$ cat src/rtl/regbank_pkg.sv
// Shared constants and helpers for the multi-port register bank.
// Package regbank_pkg: zero-register index, SP defaults, address-valid check.
package regbank_pkg;

   localparam int unsigned ZERO_IDX     = 0;
   localparam int unsigned SP_IDX_DEF   = 16;
   localparam int unsigned SP_RESET_DEF = 1023;

   // An address names a real, writable entry: not the zero register, inside the bank.
   function automatic logic addr_valid(input int unsigned addr, input int unsigned num_regs);
      return (addr != ZERO_IDX) && (addr < num_regs);
   endfunction

endpackage

$ cat src/rtl/regbank_scoreboard.sv
// Per-register busy scoreboard for multi-cycle producers.
// An issue sets the destination bit, a write clears it; a same-cycle issue
// and write to one register leave it set, since the newer producer is still
// outstanding. Bit 0 never sets.
module regbank_scoreboard
   import regbank_pkg::*;
#(
   parameter int unsigned NUM_REGS = 17,
   parameter int unsigned AW       = 5
) (
   input  logic                clk,
   input  logic                rst_n,
   input  logic                iss_valid,
   input  logic [AW-1:0]       iss_addr,
   input  logic                we,
   input  logic [AW-1:0]       wr_addr,
   output logic [NUM_REGS-1:0] busy
);

   logic [NUM_REGS-1:0] busy_q;
   logic [NUM_REGS-1:0] busy_d;
   logic                iss_ok;
   logic                clr_ok;

   assign iss_ok = iss_valid && addr_valid(32'(iss_addr), NUM_REGS);
   assign clr_ok = we && addr_valid(32'(wr_addr), NUM_REGS);

   // Next busy vector: clear on write first, then set on issue so the set wins.
   always_comb begin
      // NOTE: every bit gets its hold value before the conditional updates, so no latch is inferred.
      busy_d = busy_q;
      for (int unsigned r = 1; r < NUM_REGS; r++) begin
         if (clr_ok && (wr_addr == AW'(r))) busy_d[r] = 1'b0;
         if (iss_ok && (iss_addr == AW'(r))) busy_d[r] = 1'b1;
      end
      busy_d[0] = 1'b0;
   end

   // Busy state register; reset clears every outstanding producer.
   always_ff @(posedge clk or negedge rst_n) begin
      if (!rst_n) busy_q <= '0;
      else        busy_q <= busy_d;
   end

   assign busy = busy_q;

endmodule

$ cat src/rtl/regbank_mp.sv
// Parametrised multi-port register bank: RD_PORTS combinational read ports,
// one synchronous write port, hardwired zero register, SP entry with a reset
// value, busy scoreboard and a registered debug tap.
// Optional feature: define REGBANK_BYPASS_EN to forward the same-cycle write
// to all read ports and mask rd_busy for the register being written.
module regbank_mp
   import regbank_pkg::*;
#(
   parameter int unsigned DATA_W   = 32,
   parameter int unsigned NUM_REGS = 17,
   parameter int unsigned RD_PORTS = 2,
   parameter int unsigned AW       = 5,
   parameter int unsigned SP_IDX   = SP_IDX_DEF,
   parameter int unsigned SP_RESET = SP_RESET_DEF,
   parameter int unsigned DBG_IDX  = 11,
   parameter int unsigned DBG_W    = 16
) (
   input  logic                       clk,
   input  logic                       rst_n,
   input  logic [RD_PORTS*AW-1:0]     rd_addr,
   output logic [RD_PORTS*DATA_W-1:0] rd_data,
   output logic [RD_PORTS-1:0]        rd_busy,
   input  logic                       we,
   input  logic [AW-1:0]              wr_addr,
   input  logic [DATA_W-1:0]          wr_data,
   input  logic                       iss_valid,
   input  logic [AW-1:0]              iss_addr,
   output logic [NUM_REGS-1:0]        busy,
   output logic [DBG_W-1:0]           dbg_out
);

   // Entry 0 is hardwired to zero and has no storage.
   logic [DATA_W-1:0] mem_q [1:NUM_REGS-1];
   logic [DBG_W-1:0]  dbg_q;
   logic              wr_ok;

   assign wr_ok = we && addr_valid(32'(wr_addr), NUM_REGS);

   regbank_scoreboard #(
      .NUM_REGS (NUM_REGS),
      .AW       (AW)
   ) u_scoreboard (
      .clk       (clk),
      .rst_n     (rst_n),
      .iss_valid (iss_valid),
      .iss_addr  (iss_addr),
      .we        (we),
      .wr_addr   (wr_addr),
      .busy      (busy)
   );

   // Storage array: async reset to zero except SP, then one write per cycle.
   always_ff @(posedge clk or negedge rst_n) begin
      if (!rst_n) begin
         // NOTE: the bank is built from flops and must come out of reset with known SP, so every entry is reset.
         for (int unsigned r = 1; r < NUM_REGS; r++)
            mem_q[r] <= (r == SP_IDX) ? DATA_W'(SP_RESET) : '0;
      end else begin
         for (int unsigned r = 1; r < NUM_REGS; r++)
            // NOTE: state is updated with <= so every flop samples pre-edge values.
            if (wr_ok && (wr_addr == AW'(r))) mem_q[r] <= wr_data;
      end
   end

   // Read muxes: zero and out-of-range addresses return 0 and not busy.
   always_comb begin
      rd_data = '0;
      rd_busy = '0;
      for (int unsigned p = 0; p < RD_PORTS; p++) begin
         for (int unsigned r = 1; r < NUM_REGS; r++) begin
            if (rd_addr[p*AW +: AW] == AW'(r)) begin
               rd_data[p*DATA_W +: DATA_W] = mem_q[r];
               rd_busy[p]                  = busy[r];
            end
         end
`ifdef REGBANK_BYPASS_EN
         if (wr_ok && (rd_addr[p*AW +: AW] == wr_addr)) begin
            rd_data[p*DATA_W +: DATA_W] = wr_data;
            rd_busy[p]                  = 1'b0;
         end
`endif
      end
   end

   // Debug tap: capture the low bits of writes to DBG_IDX, hold otherwise.
   always_ff @(posedge clk or negedge rst_n) begin
      if (!rst_n)                                   dbg_q <= '0;
      else if (wr_ok && (wr_addr == AW'(DBG_IDX)))  dbg_q <= wr_data[DBG_W-1:0];
   end

   assign dbg_out = dbg_q;

endmodule
$ cat config.mk
export PLATFORM = asap7
export DESIGN_NAME = regbank_mp
export DESIGN_NICKNAME = d
export VERILOG_FILES = /design/src/rtl/regbank_pkg.sv /design/src/rtl/regbank_scoreboard.sv /design/src/rtl/regbank_mp.sv
export SDC_FILE = /design/constraint.sdc
export NUM_CORES = 1
export LEC_CHECK = 0
export BUFFER_PORTS_ARGS = -buffer_cell BUFx2_ASAP7_75t_R
export CAP_MARGIN = 20
export CORE_ASPECT_RATIO = 0.5
export CORE_UTILIZATION = 49
export CORNER = BC
export CTS_CLUSTER_SIZE = 24
export DETAILED_ROUTE_END_ITERATION = 12
export PLACE_DENSITY_LB_ADDON = 0.1
export SLEW_MARGIN = 20
export SYNTH_ARGS = -nofsm -noshare
export SYNTH_HDL_FRONTEND = slang
export SYNTH_SLANG_ARGS = --single-unit
$ cat constraint.sdc
# times in ps, capacitances in fF
create_clock -name clk -period 170 [get_ports clk]
set_input_delay 17 -clock clk [delete_from_list [all_inputs] [get_ports clk]]
set_output_delay 17 -clock clk [all_outputs]
set_load 2 [all_outputs]
# Word-level counts from Yosys, hierarchy flattened
# Cells that the tools add are included.
[classes] n_eq_ne=64 n_mux=96 order_cmp=2 reduce_logical=54
[op_table] op="$mux 32" count=32
[op_table] op="$eq 5x4->1 const B" count=32
[op_table] op="$eq 5x3->1 const B" count=16
[op_table] op="$mux 1" count=64
[op_table] op="$eq 5x2->1 const B" count=8
[op_table] op="$logic_and 1x1->1" count=36
[op_table] op="$reduce_bool 2->1" count=16
[op_table] op="$eq 5x1->1 const B" count=4
[op_table] op="$eq 5x5->1 const B" count=4
[op_table] op="$lt 5x5->1 const B" count=2
[op_table] op="$reduce_bool 5->1" count=2
[totals] regBits=544 word_cells=249 inputBits=56

# Depth between registers and ports, before layout
# Gate-level depths: netlist (run 1).
[depth] depth_word=17 ltp_mapped=9 depth_no_buf=6

# By module
# From an unflattened synthesis (run 1), not the netlist that was laid out.
[hier_totals] hier_cells=3225 hier_area_um2=459.037
[by_module_without_submodules] mod="regbank_mp" cells_per_inst=3123 n_inst=1 area_each_um2=446.002
[by_module_without_submodules] mod="regbank_scoreboard" cells_per_inst=102 n_inst=1 area_each_um2=13.035

# Worst setup path before layout (run 1)
# No wires, ideal clock.
[synth_timing] kind="input-to-output" startpoint="in rd_addr[2]" endpoint="out rd_data[13]" path_slack_ps=-15.6 stages=8 arrival_ps=168.6 path_cell_list="BUFx6f > INVx5 > BUFx12f > OR5x2 > BUFx2 > OA222x2 > AOI211x1 > OR4x2"
[synth_via] elab_chain_cells=17
[synth_rtl] element="start, declared" line="regbank_mp.sv:20" text="input logic [RD_PORTS*AW-1:0] rd_addr,"
[synth_rtl] element="$eq 5x1->1" line="regbank_mp.sv:71" text="if (rd_addr[p*AW +: AW] == AW'(r)) begin"
[synth_rtl] element="$mux 32 (15 in series)" line="regbank_mp.sv:71"
[synth_rtl] element="$mux 32 (*)" line="regbank_mp.sv:71"
[synth_rtl] element="end, declared" line="regbank_mp.sv:21" text="output logic [RD_PORTS*DATA_W-1:0] rd_data,"
# Mark *: on every way between the ends. The rest lies on a longest branch, timed or not.

# Final worst setup path (run 1)
[layout_timing] startpoint="reg mem_q[435] in the netlist's numbering" endpoint="out rd_data[19]"
[layout_via] elab_chain_cells=14
[layout_rtl] element="start, declared" line="regbank_mp.sv:33" text="logic [DATA_W-1:0] mem_q [1:NUM_REGS-1];"
[layout_rtl] element="start signal, assigned by index" line="regbank_mp.sv:57" text="mem_q[r] <= (r == SP_IDX) ? DATA_W'(SP_RESET) : '0;"
[layout_rtl] element="start signal, assigned by index" line="regbank_mp.sv:61" text="if (wr_ok && (wr_addr == AW'(r))) mem_q[r] <= wr_data;"
[layout_rtl] element="$mux 32 (14 in series)" line="regbank_mp.sv:71"
# No other way between the ends.

==> parameters.txt, run 1 <==
Parameter                              Value

Run status
  Status    complete, but fails checks
  Violations in the final reports    negative setup slack

Synth
  Most area-hungry cell type in the Yosys netlist    DFFASRHQNx1_ASAP7_75t_R
  Number of unique standard cell types used by synthesis    44
  Average cell area after synthesis    ~0.15 um2
  Dominant cells by area after synthesis    DFFASRHQNx1_ASAP7_75t_R 44%, AO21x1_ASAP7_75t_R 11%, NOR2x1_ASAP7_75t_R 9.9%, OA21x2_ASAP7_75t_R 6.5%, BUFx2_ASAP7_75t_R 4.0%
  Post-Syn Area    approximately 460 um2
  Most numerous cell types in the synthesized netlist    593 x AO21x1_ASAP7_75t_R, 528 x DFFASRHQNx1_ASAP7_75t_R, 518 x NOR2x1_ASAP7_75t_R
  Seq/Total Area, Yosys    between 40% and 50%
  Async S/R FF share, synth    100%
  Yosys top cell area share    a little over two fifths
  Flip-flop cell with the highest count after synthesis    DFFASRHQNx1_ASAP7_75t_R
  Number of warning messages in the yosys log    1
  Post-synthesis cell count    3128
  Top-count cell post-synth    AO21x1_ASAP7_75t_R
  Total of flip-flops plus latches after synthesis    between 500 and 600

Global routing
  Grt ovf    0
  Vias in the first global route    ~33000
  Pin count of the biggest net entering global routing    47
  Global-route wire length before repair    23000 um
  Total Routing Usage GR    18.1%

Floorplanning
  Core area    920 um2
  Chip Height    between 20 and 25 um
  I/O pin count    approximately 160
  Die Outline Area    approximately 0.0011 mm2
  Number of rows created at floorplan    between 70 and 80
  Floorplan die width    approximately 45 um
  Initial standard-cell utilization of the core    between 40% and 50%

Place
  Number of I/O port buffers    about 150
  Post-DP HPWL    12300 um
  Final weighted congestion in routability-driven placement    about 0.65
  Worst setup timing slack at the placement stage    -73.0 ps

Worst setup path
  List of cells traversed by the critical path    OA21x2 > OA222x2 > AOI211x1 > OR4x2 > BUFx3
  CP bufs+invs    1
  Crit. Startpoint    mem_q[435]
  Logic depth of the worst path, buffers included    5
  Worst setup EP type    output port
  Start-to-end type of the worst setup path    flip-flop to output port
  Cell depth of the worst flop-to-flop path    5
  Reg2Reg Capture Point    mem_q[167]
  R2R Path Start    mem_q[167]
  Critical Path Slowest Stage Cell    DFFASRHQNx1_ASAP7_75t_R
  Setup slack of the worst register-to-register path    between 40 and 50 ps
  Worst setup path endpoint    rd_data[19]
  Max incr delay on CP    around 44 ps
  Kind of start point of the critical path    flip-flop
  Kind of cell with the highest combined delay on the critical path    compound AO/OA/AOI/OAI gates
  Worst-path maximum fanout    2
  Required time of the critical path    around 150 ps
  Worst EP arrival    ~250 ps

STA
  Final max-slew violation count    0
  Setup violations, final    a little under 90
  Post-route fraction of the period consumed by the critical path    157%
  Final worst hold slack    ~6.0 ps
  Slew margin rel.    50.9%
  Total count of hold-check failures in the final report    0
  Final Worst Setup Slack    -96.4 ps
  Clock period minus worst slack    266 ps
  Actual slew at the worst max-slew pin    between 150 and 200 ps
  Setup skew after layout    0 ps
  Fmax achieved    ~3800 MHz
  Unrepaired setup endpoints after global routing    true

Power
  Worst vdd ir    0.0184 V
  Part of the power in the clock network    ~25%
  Internal    roughly 11 mW
  Leak Pwr    337 nW
  Switch Pwr    between 5 and 6 mW
  Pwr Density    28300 mW/mm2
  Relative contribution of sequential cells to total power    approximately 44%
  Combinational fraction of design power    between 30% and 40%
  Switching power as a share of total power    between 30% and 40%

Flow run
  Maxcap violations    0

Clock network
  Clock sink count    528
  H-tree lvl count    1
  Inserted Clock Buffers    27
  Clock edge transition at the registers on the reported setup and hold paths    between 15 and 20 ps
  Clock latency reported for the late side of the worst-skew pair    69 ps
  Number of buffers between clock root and the deepest sink    3
  CTS tree    built
  Root cell of the clock tree    BUFx16f_ASAP7_75t_R

Worst hold path
  Tightest Hold Check Type    primary input to flip-flop

Detailed routing
  Routed wirelength normalized by instance count    roughly 3.7 um
  Total wire length after detailed routing    16700 um
  Vias per std cell    8.98
  Number of design rule violations left after detail routing    0
  DRC marker count from the first detailed-route iteration    1272
  Antenna viol nets, final    0
  First-pass detailed-route iteration total    5
  Number of vias in the routed layout    between 40000 and 50000

Layout
  Diode insertion count for antenna repair    0
  Area Growth Syn to Fin    23.6%
  Ratio of cells with drive above 1 in the final layout    a little under two fifths
  Number of nets in the layout    between 4000 and 5000
through the flow:
step / util (%) / cells / instance area (um2) / power [mW] / setup TNS [ps]
global placement: 57.5 / 4243 / 529 / 11.4 / -5423
global route: 61.4 / 4524 / 565 / 16.3 / -5440
floorplan: - / 3655 / 482 / 9.96 / -394
finish: 61.4 / 4524 / 565 / 16.0 / -4945
CTS: 61.0 / 4493 / 561 / 15.8 / -5440
detailed placement: 57.5 / 4243 / 529 / 11.4 / -6102
power by group through the flow:
stage	registers, mW	logic [mW]	clock network (mW)
after floorplan	7.05	2.92	0
after global placement	7.15	4.26	0
after detailed placement	7.14	4.30	0
after CTS	7.04	4.77	3.97
after global routing	7.11	5.10	4.09
final	7.07	4.94	3.98
flip-flops by register name (all words and copies together), names as in the netlist:
name / count
u_scoreboard.busy: 16
mem_q: 512
cell type report:
type	count	area, um2
multi-input combinational	2183	227
clock buffer	36	12.8
fill	4860	356
clock inverter	4	0.642
tie	529	23.1
timing repair buffer	952	90.4
tap	198	5.77
inverter	94	4.67
sequential	528	200
worst min-delay path by stage:
stage	from	end	slack, ps	cells after the start
2_1_floorplan	rst_n	mem_q[0]	-9	0
3_3_place_gp	rst_n	mem_q[87]	23	1
3_5_place_dp	rst_n	mem_q[87]	24	1
4_1_cts	wr_data[11]	mem_q[139]	0.2	4
5_1_grt	wr_addr[0]	mem_q[20]	3	5
6_report	wr_data[15]	mem_q[111]	6	4
cell families (layout without fill, tap and decap cells):
kind of cell,Yosys count,count (layout),synth area share [%]
other,2,529,0.0191
buffers and inverters,415,1086,6.63
DFF,528,528,43.8
and+or+nand+nor,811,811,16.1
AOI/OAI and AO/OA,1372,1372,33.4
worst register-to-register path: cells and delay by family, from the launching register on:
kind	cells	stage delay [ps]
and+or+nand+nor	1	7
buffers and inverters	3	45
DFF	1	48
AOI/OAI and AO/OA	1	13
metal layers:
metal  routed length (um)  vias up  track usage [%]
M3                   7010     4552             31.7
M7                      1        -           0.0158
M4                   3850      478             12.1
M5                    451       28             2.83
M6                     74        4            0.591
M1                      -    13100                -
M2                   5320    22500             43.1
cells in the final DEF (no fill, tap or decap), types with 9 or more instances in the layout:
cell type | netlist | final
AO21x1_ASAP7_75t_R | 593 | 592
BUFx3_ASAP7_75t_R | 48 | 581
DFFASRHQNx1_ASAP7_75t_R | 528 | 528
TIEHIx1_ASAP7_75t_R | 1 | 528
NOR2x1_ASAP7_75t_R | 518 | 517
OA21x2_ASAP7_75t_R | 291 | 291
BUFx2_ASAP7_75t_R | 248 | 202
BUFx6f_ASAP7_75t_R | 18 | 166
OAI22x1_ASAP7_75t_R | 120 | 120
OA22x2_ASAP7_75t_R | 116 | 116
INVx1_ASAP7_75t_R | 87 | 64
OR3x1_ASAP7_75t_R | 67 | 64
OA222x2_ASAP7_75t_R | 58 | 58
OR2x2_ASAP7_75t_R | 52 | 51
AOI211x1_ASAP7_75t_R | 50 | 50
OA211x2_ASAP7_75t_R | 42 | 42
AOI21x1_ASAP7_75t_R | 41 | 41
OR4x1_ASAP7_75t_R | 43 | 40
INVx2_ASAP7_75t_R | 5 | 24
OAI21x1_ASAP7_75t_R | 24 | 24
BUFx24_ASAP7_75t_R | 0 | 24
AO221x1_ASAP7_75t_R | 23 | 23
OR4x2_ASAP7_75t_R | 19 | 22
AND3x1_ASAP7_75t_R | 24 | 20
AND2x2_ASAP7_75t_R | 21 | 19
AND4x1_ASAP7_75t_R | 22 | 18
AND5x1_ASAP7_75t_R | 14 | 14
NAND2x1_ASAP7_75t_R | 11 | 10
OR5x1_ASAP7_75t_R | 9 | 9
what timing repair did:
item | 4_1_cts | 5_1_grt
cloned | 0 | 3
endpoints found under the hold margin | 807 | 0
hold buffers | 144 | 0
resized for setup | 134 | 28
endpoints found under the setup margin | 97 | 97
pin swaps | 141 | 80
setup buffers | 70 | 31
No activity file was read; power rests on OpenSTA's default activity.
==> run 2: changes to the inputs <==
- ABC_AREA: unset -> 1
- HOLD_SLACK_MARGIN: unset -> 3.0
==> parameters.txt, run 2 <==
Parameter                              Value

Clock network
  Inserted Clock Buffers    27
  CTS tree    built
  Clock edge transition at the registers on the reported setup and hold paths    approximately 18 ps
  Clock latency reported for the late side of the worst-skew pair    about 72 ps
  H-tree lvl count    1
  Root cell of the clock tree    BUFx16f_ASAP7_75t_R
  Clock sink count    528
  Number of buffers between clock root and the deepest sink    3

Run status
  Status    complete, but fails checks
  Violations in the final reports    negative setup slack

Global routing
  M4 Resource Use GR    around 7.8%
  Grt ovf    0
  Total Routing Usage GR    16.2%
  Vias in the first global route    roughly 34000
  Global-route wire length before repair    roughly 23000 um
  M3 Use GR    between 20% and 30%
  Global routing's busiest layer    M2
  Pin count of the biggest net entering global routing    37
  M2 demand-to-capacity share in global routing    around 45%

Worst setup path
  Worst EP arrival    252 ps
  Start-to-end type of the worst setup path    flip-flop to output port
  Kind of start point of the critical path    flip-flop
  Required time of the critical path    about 150 ps
  Worst setup EP type    output port
  Worst-path maximum fanout    3
  Setup slack of the worst register-to-register path    ~43 ps

STA
  Setup skew after layout    0 ps
  Unrepaired setup endpoints after global routing    true
  Total count of hold-check failures in the final report    0
  Final max-slew violation count    0
  Final worst hold slack    10.7 ps
  Setup violations, final    74
  Post-route fraction of the period consumed by the critical path    158%
  Clock period minus worst slack    around 270 ps
  Actual slew at the worst max-slew pin    about 150 ps
  Slew margin rel.    between 50% and 60%
  Final Worst Setup Slack    -99.4 ps
  Total Neg Setup Slack    -6050 ps
  Fmax achieved    approximately 3700 MHz

Synth
  Flip-flop cell with the highest count after synthesis    DFFASRHQNx1_ASAP7_75t_R
  Total of flip-flops plus latches after synthesis    about 530
  Number of warning messages in the yosys log    1
  Number of unique standard cell types used by synthesis    37
  Dominant cells by area after synthesis    DFFASRHQNx1_ASAP7_75t_R 39%, NOR2x1_ASAP7_75t_R 10%, NOR3x1_ASAP7_75t_R 8.7%, OA21x2_ASAP7_75t_R 7.2%, NAND2x1_ASAP7_75t_R 7.0%
  Top-count cell post-synth    NOR2x1_ASAP7_75t_R
  Most area-hungry cell type in the Yosys netlist    DFFASRHQNx1_ASAP7_75t_R
  Post-synthesis cell count    about 3700
  Most numerous cell types in the synthesized netlist    599 x NOR2x1_ASAP7_75t_R, 528 x DFFASRHQNx1_ASAP7_75t_R, 412 x NAND2x1_ASAP7_75t_R
  Async S/R FF share, synth    100%
  Average cell area after synthesis    0.138 um2
  Seq/Total Area, Yosys    roughly 40%
  Post-Syn Area    between 500 and 600 um2
  Yosys top cell area share    between 30 and 40%

Detailed routing
  Antenna viol nets, final    0
  DRC marker count from the first detailed-route iteration    a little under 1000
  Vias per std cell    roughly 8.3
  Routed wirelength normalized by instance count    ~3.3 um
  Number of vias in the routed layout    41700
  Total wire length after detailed routing    about 16000 um
  First-pass detailed-route iteration total    4
  Number of design rule violations left after detail routing    0

Place
  Final weighted congestion in routability-driven placement    roughly 0.64
  Area of placed instances    between 500 and 600 um2
  Post-DP HPWL    ~12000 um
  Number of I/O port buffers    approximately 150

Layout
  Sequential Area    200 um2
  Most frequent cells in the layout    586 x NOR2x1_ASAP7_75t_R, 528 x DFFASRHQNx1_ASAP7_75t_R, 528 x TIEHIx1_ASAP7_75t_R, 433 x BUFx3_ASAP7_75t_R, 390 x NAND2x1_ASAP7_75t_R
  Flip-flop count of the largest register, all copies and words added    between 500 and 600
  Number of nets in the layout    4858
  Most common library cell in the layout ignoring fill and taps    NOR2x1_ASAP7_75t_R
  Area occupied by multi-input gates    277 um2
  Most flop-heavy register    mem_q
  Diode insertion count for antenna repair    0
  Finished Cell Area    approximately 600 um2
  Ratio of cells with drive above 1 in the final layout    between 20 and 30%
  Area Growth Syn to Fin    20.2%
  Number of inserted filler cells in the final layout    roughly 5500

Floorplanning
  Initial standard-cell utilization of the core    between 40% and 50%
  Floorplan die width    roughly 48 um
  I/O pin count    155
  Number of rows created at floorplan    84
  Core area    ~0.0010 mm2
  Chip Height    around 25 um
  Die Outline Area    0.00119 mm2

Flow run
  Maxcap violations    0

Power
  Pwr Density    between 20000 and 25000 mW/mm2
  Total design power    around 15 mW
  Leak Pwr    approximately 350 nW
  Worst vdd ir    between 0.01 and 0.015 V

Worst hold path
  Tightest Hold Check Type    primary input to flip-flop
-- run 2: repair_timing --
item                       in CTS  in global routing
gates resized for setup        89                 17
hold endpoints to repair      945                  0
pin swaps                     201                 50
hold buffers                  164                  0
setup endpoints to repair      82                 89
gates cloned                    0                  0
setup buffers                  33                 24
-- run 2: path summary, 6_finish.rpt --
path                          endpoint  cells past startpoint       start
max in group asynchronous   mem_q[390]                      8       rst_n
min in group asynchronous   mem_q[255]                      5       rst_n
setup reg to reg            mem_q[370]                      4  mem_q[370]
setup / recovery           rd_data[49]                      8  mem_q[433]
hold / removal              mem_q[134]                      5  wr_data[6]
hold reg to reg             mem_q[155]                      2  mem_q[155]
-- run 2: cell type report --
type,instances,share of cell area (%)
flip-flops and latches,528,32.5
well taps,211,0.998
tie cells,529,3.75
clock inverters,9,0.121
repair buffers,853,13.4
clock buffers,35,2.05
inverters,316,2.36
multi-input cells,2547,44.9
-- run 2: metrics by stage --
step | utilization (%) | setup slack (ps) | cells
floorplan | - | -19.0 | 4235
global placement | 56.4 | -76.8 | 4765
detailed placement | 56.4 | -78.8 | 4765
CTS | 59.3 | -108 | 5005
global route | 59.5 | -107 | 5028
finish | 59.5 | -99.4 | 5028
-- run 2: critical path, stage by stage (launching register included) --
cell and delay, ps:
DFFASRHQNx1_ASAP7_75t_R 57, NOR3x1_ASAP7_75t_R 18, NOR2x1_ASAP7_75t_R 12, NAND3x1_ASAP7_75t_R 16, AOI21x1_ASAP7_75t_R 14, AOI21x1_ASAP7_75t_R 14, NOR3x1_ASAP7_75t_R 17, OAI21x1_ASAP7_75t_R 13
BUFx3_ASAP7_75t_R 15
-- run 2: report_power, final --
part / switching (mW) / leakage, nW / total [mW] / internal, mW
combinational: 2.20 / 274 / 4.29 / 2.09
clock: 1.74 / 13.5 / 4.00 / 2.26
sequential: 0.905 / 63.0 / 6.21 / 5.31
total: 4.85 / 351 / 14.5 / 9.66
-- run 2: logic make-up after synthesis --
| logic type | share of synthesized area [%] |
|---|---|
| DFF | 39.0 |
| other | 0.0171 |
| and+or+nand+nor | 29.7 |
| AOI/OAI and AO/OA | 23.6 |
| buffers and inverters | 7.59 |
-- run 2: metal layers --
| layer | wire length [um] | vias to the layer above |
|---|---|---|
| M5 | 294 | 0 |
| M2 | 6370 | 23500 |
| M1 | - | 13900 |
| M6 | 0 | 0 |
| M7 | 0 | - |
| M3 | 6540 | 3986 |
| M4 | 3220 | 321 |
==> run 3: changes to the inputs <==
- ABC_AREA: 1 -> unset
- CAP_MARGIN: 20 -> 40
- GPL_ROUTABILITY_DRIVEN: unset -> 1
==> parameters.txt, run 3 (synthesis results as in run 1) <==
Parameter                              Value

Run status
  Status    complete, but fails checks
  Violations in the final reports    negative setup slack

Floorplanning
  Die Outline Area    0.00107 mm2
  Chip Height    around 24 um
  Floorplan die width    between 40 and 50 um
  Number of rows created at floorplan    79
  I/O pin count    ~160
  Initial standard-cell utilization of the core    49.7%
  Core area    roughly 920 um2

Worst setup path
  Kind of start point of the critical path    flip-flop
  Cell depth of the worst flop-to-flop path    5
  Start-to-end type of the worst setup path    flip-flop to output port
  Required time of the critical path    roughly 150 ps
  Worst-path maximum fanout    2
  Worst setup EP type    output port
  Worst EP arrival    251 ps

STA
  Setup violations, final    ~90
  Unrepaired setup endpoints after global routing    true
  Slew margin rel.    about half
  Post-route fraction of the period consumed by the critical path    157%
  Final max-slew violation count    0
  Fmax achieved    3740 MHz
  Actual slew at the worst max-slew pin    roughly 160 ps
  Final Worst Setup Slack    -97.6 ps
  Setup skew after layout    0 ps
  Clock period minus worst slack    between 200 and 300 ps
  Total count of hold-check failures in the final report    0

Worst hold path
  Tightest Hold Check Type    primary input to flip-flop
  Count of cells along the worst hold path    4

Detailed routing
  Routed wirelength normalized by instance count    3.67 um
  Number of vias in the routed layout    ~41000
  M4 Wirelength    between 3000 and 4000 um
  Antenna viol nets, final    0
  Routed wire length on M3    7000 um
  DRC marker count from the first detailed-route iteration    1268
  Number of design rule violations left after detail routing    0
  M2 wire length    between 5000 and 6000 um
  Vias per std cell    8.96
  First-pass detailed-route iteration total    4
  Total wire length after detailed routing    16700 um

Layout
  Most flop-heavy register    mem_q
  Most frequent cells in the layout    592 x AO21x1_ASAP7_75t_R, 583 x BUFx3_ASAP7_75t_R, 528 x DFFASRHQNx1_ASAP7_75t_R, 528 x TIEHIx1_ASAP7_75t_R, 517 x NOR2x1_ASAP7_75t_R
  Area Growth Syn to Fin    23.8%
  Area occupied by multi-input gates    227 um2
  Diode insertion count for antenna repair    0
  Ratio of cells with drive above 1 in the final layout    38.4%
  Number of inserted filler cells in the final layout    slightly below 5000
  Flip-flop count of the largest register, all copies and words added    between 500 and 600
  Sequential Area    ~200 um2
  Number of nets in the layout    about 4400
  Share of the core filled with cells    between 60% and 70%
  Most common library cell in the layout ignoring fill and taps    AO21x1_ASAP7_75t_R

Flow run
  Maxcap violations    0

Clock network
  Root cell of the clock tree    BUFx16f_ASAP7_75t_R
  H-tree lvl count    1
  Number of buffers between clock root and the deepest sink    3
  Clock edge transition at the registers on the reported setup and hold paths    roughly 17 ps
  Inserted Clock Buffers    27
  CTS tree    built
  Clock sink count    around 530
  Clock latency reported for the late side of the worst-skew pair    approximately 70 ps

Global routing
  Global-route wire length before repair    between 20000 and 25000 um
  Pin count of the biggest net entering global routing    47
  Grt ovf    0
  Total Routing Usage GR    a little under a fifth
  Vias in the first global route    between 30000 and 40000

Place
  Worst setup timing slack at the placement stage    -73.0 ps
  Post-DP HPWL    ~12000 um
  Number of I/O port buffers    ~150
  Final weighted congestion in routability-driven placement    around 0.65

Power
  Worst vdd ir    roughly 0.018 V
  Pwr Density    28300 mW/mm2
  Leak Pwr    338 nW
run 3: cell count changes in the layout (fill, tap and decap cells not counted), moves of 58 or more:
cell and change:
BUFx3_ASAP7_75t_R +150, OA222x2_ASAP7_75t_R +58, INVx1_ASAP7_75t_R -222, NOR2x1_ASAP7_75t_R -69
OR3x1_ASAP7_75t_R +64, AOI21x1_ASAP7_75t_R -134, OA22x2_ASAP7_75t_R +95, AO21x1_ASAP7_75t_R +232
OA21x2_ASAP7_75t_R -70, NAND3x1_ASAP7_75t_R -81, NAND2x1_ASAP7_75t_R -380, OAI22x1_ASAP7_75t_R +119
NOR3x1_ASAP7_75t_R -275
run 3: critical path, stage by stage (launching register included):
cell	delay (ps)
DFFASRHQNx1_ASAP7_75t_R	43
OA21x2_ASAP7_75t_R	18
OA222x2_ASAP7_75t_R	25
AOI211x1_ASAP7_75t_R	24
OR4x2_ASAP7_75t_R	43
BUFx3_ASAP7_75t_R	19
run 3: path summary, 6_finish.rpt:
kind / from / endpoint / slack, ps
max: mem_q[435] / rd_data[19] / -98
min: wr_data[27] / mem_q[251] / 8
max reg2reg: mem_q[167] / mem_q[167] / 44
min reg2reg: u_scoreboard.busy[5] / u_scoreboard.busy[5] / 55
max in group asynchronous: rst_n / mem_q[292] / 26
min in group asynchronous: rst_n / mem_q[87] / 22
run 3: area by class of cell:
type,instances,share of cell area [%]
Clock buffer,36,2.27
Inverter,94,0.824
Tie cell,529,4.09
Timing Repair Buffer,970,16.2
Clock inverter,4,0.113
Multi-Input combinational cell,2183,40.1
Sequential cell,528,35.4
Tap cell,198,1.02
run 3: repair_timing:
item                                   CTS  global route
endpoints found under the hold margin  846             0
hold buffers                           162             0
setup buffers                           70            32
gates cloned                             0             2
pin swaps                              141            80
resized for setup                      134            27
setup endpoints to repair               97            97
run 3: power breakdown:
| part | switching (mW) | internal [mW] | total, mW |
|---|---|---|---|
| Combinational | 2.15 | 2.80 | 4.95 |
| Clock | 1.70 | 2.28 | 3.98 |
| Sequential | 1.23 | 5.84 | 7.07 |
| Total | 5.08 | 10.9 | 16.0 |
run 3: metal layers:
layer | part of all wire, % | global-route usage (%) | up-vias
M1 | - | - | 13100
M6 | 0.20 | 0.170 | 4
M2 | 32 | 43.4 | 22500
M4 | 23 | 11.9 | 501
M5 | 2.7 | 2.78 | 32
M7 | 0.012 | 0 | -
M3 | 42 | 31.9 | 4512
run 3: through the flow:
| step | std cells | area, um2 | hold WS, ps | power (mW) | setup TNS [ps] |
|---|---|---|---|---|---|
| after floorplan | 3655 | 482 | -8.79 | 9.96 | -394 |
| after global placement | 4243 | 529 | 23.4 | 11.4 | -5423 |
| after detailed placement | 4243 | 529 | 23.9 | 11.4 | -6102 |
| after CTS | 4511 | 562 | 3.24 | 15.8 | -5440 |
| after global routing | 4542 | 566 | 6.82 | 16.3 | -5442 |
| final | 4542 | 566 | 8.06 | 16.0 | -4985 |
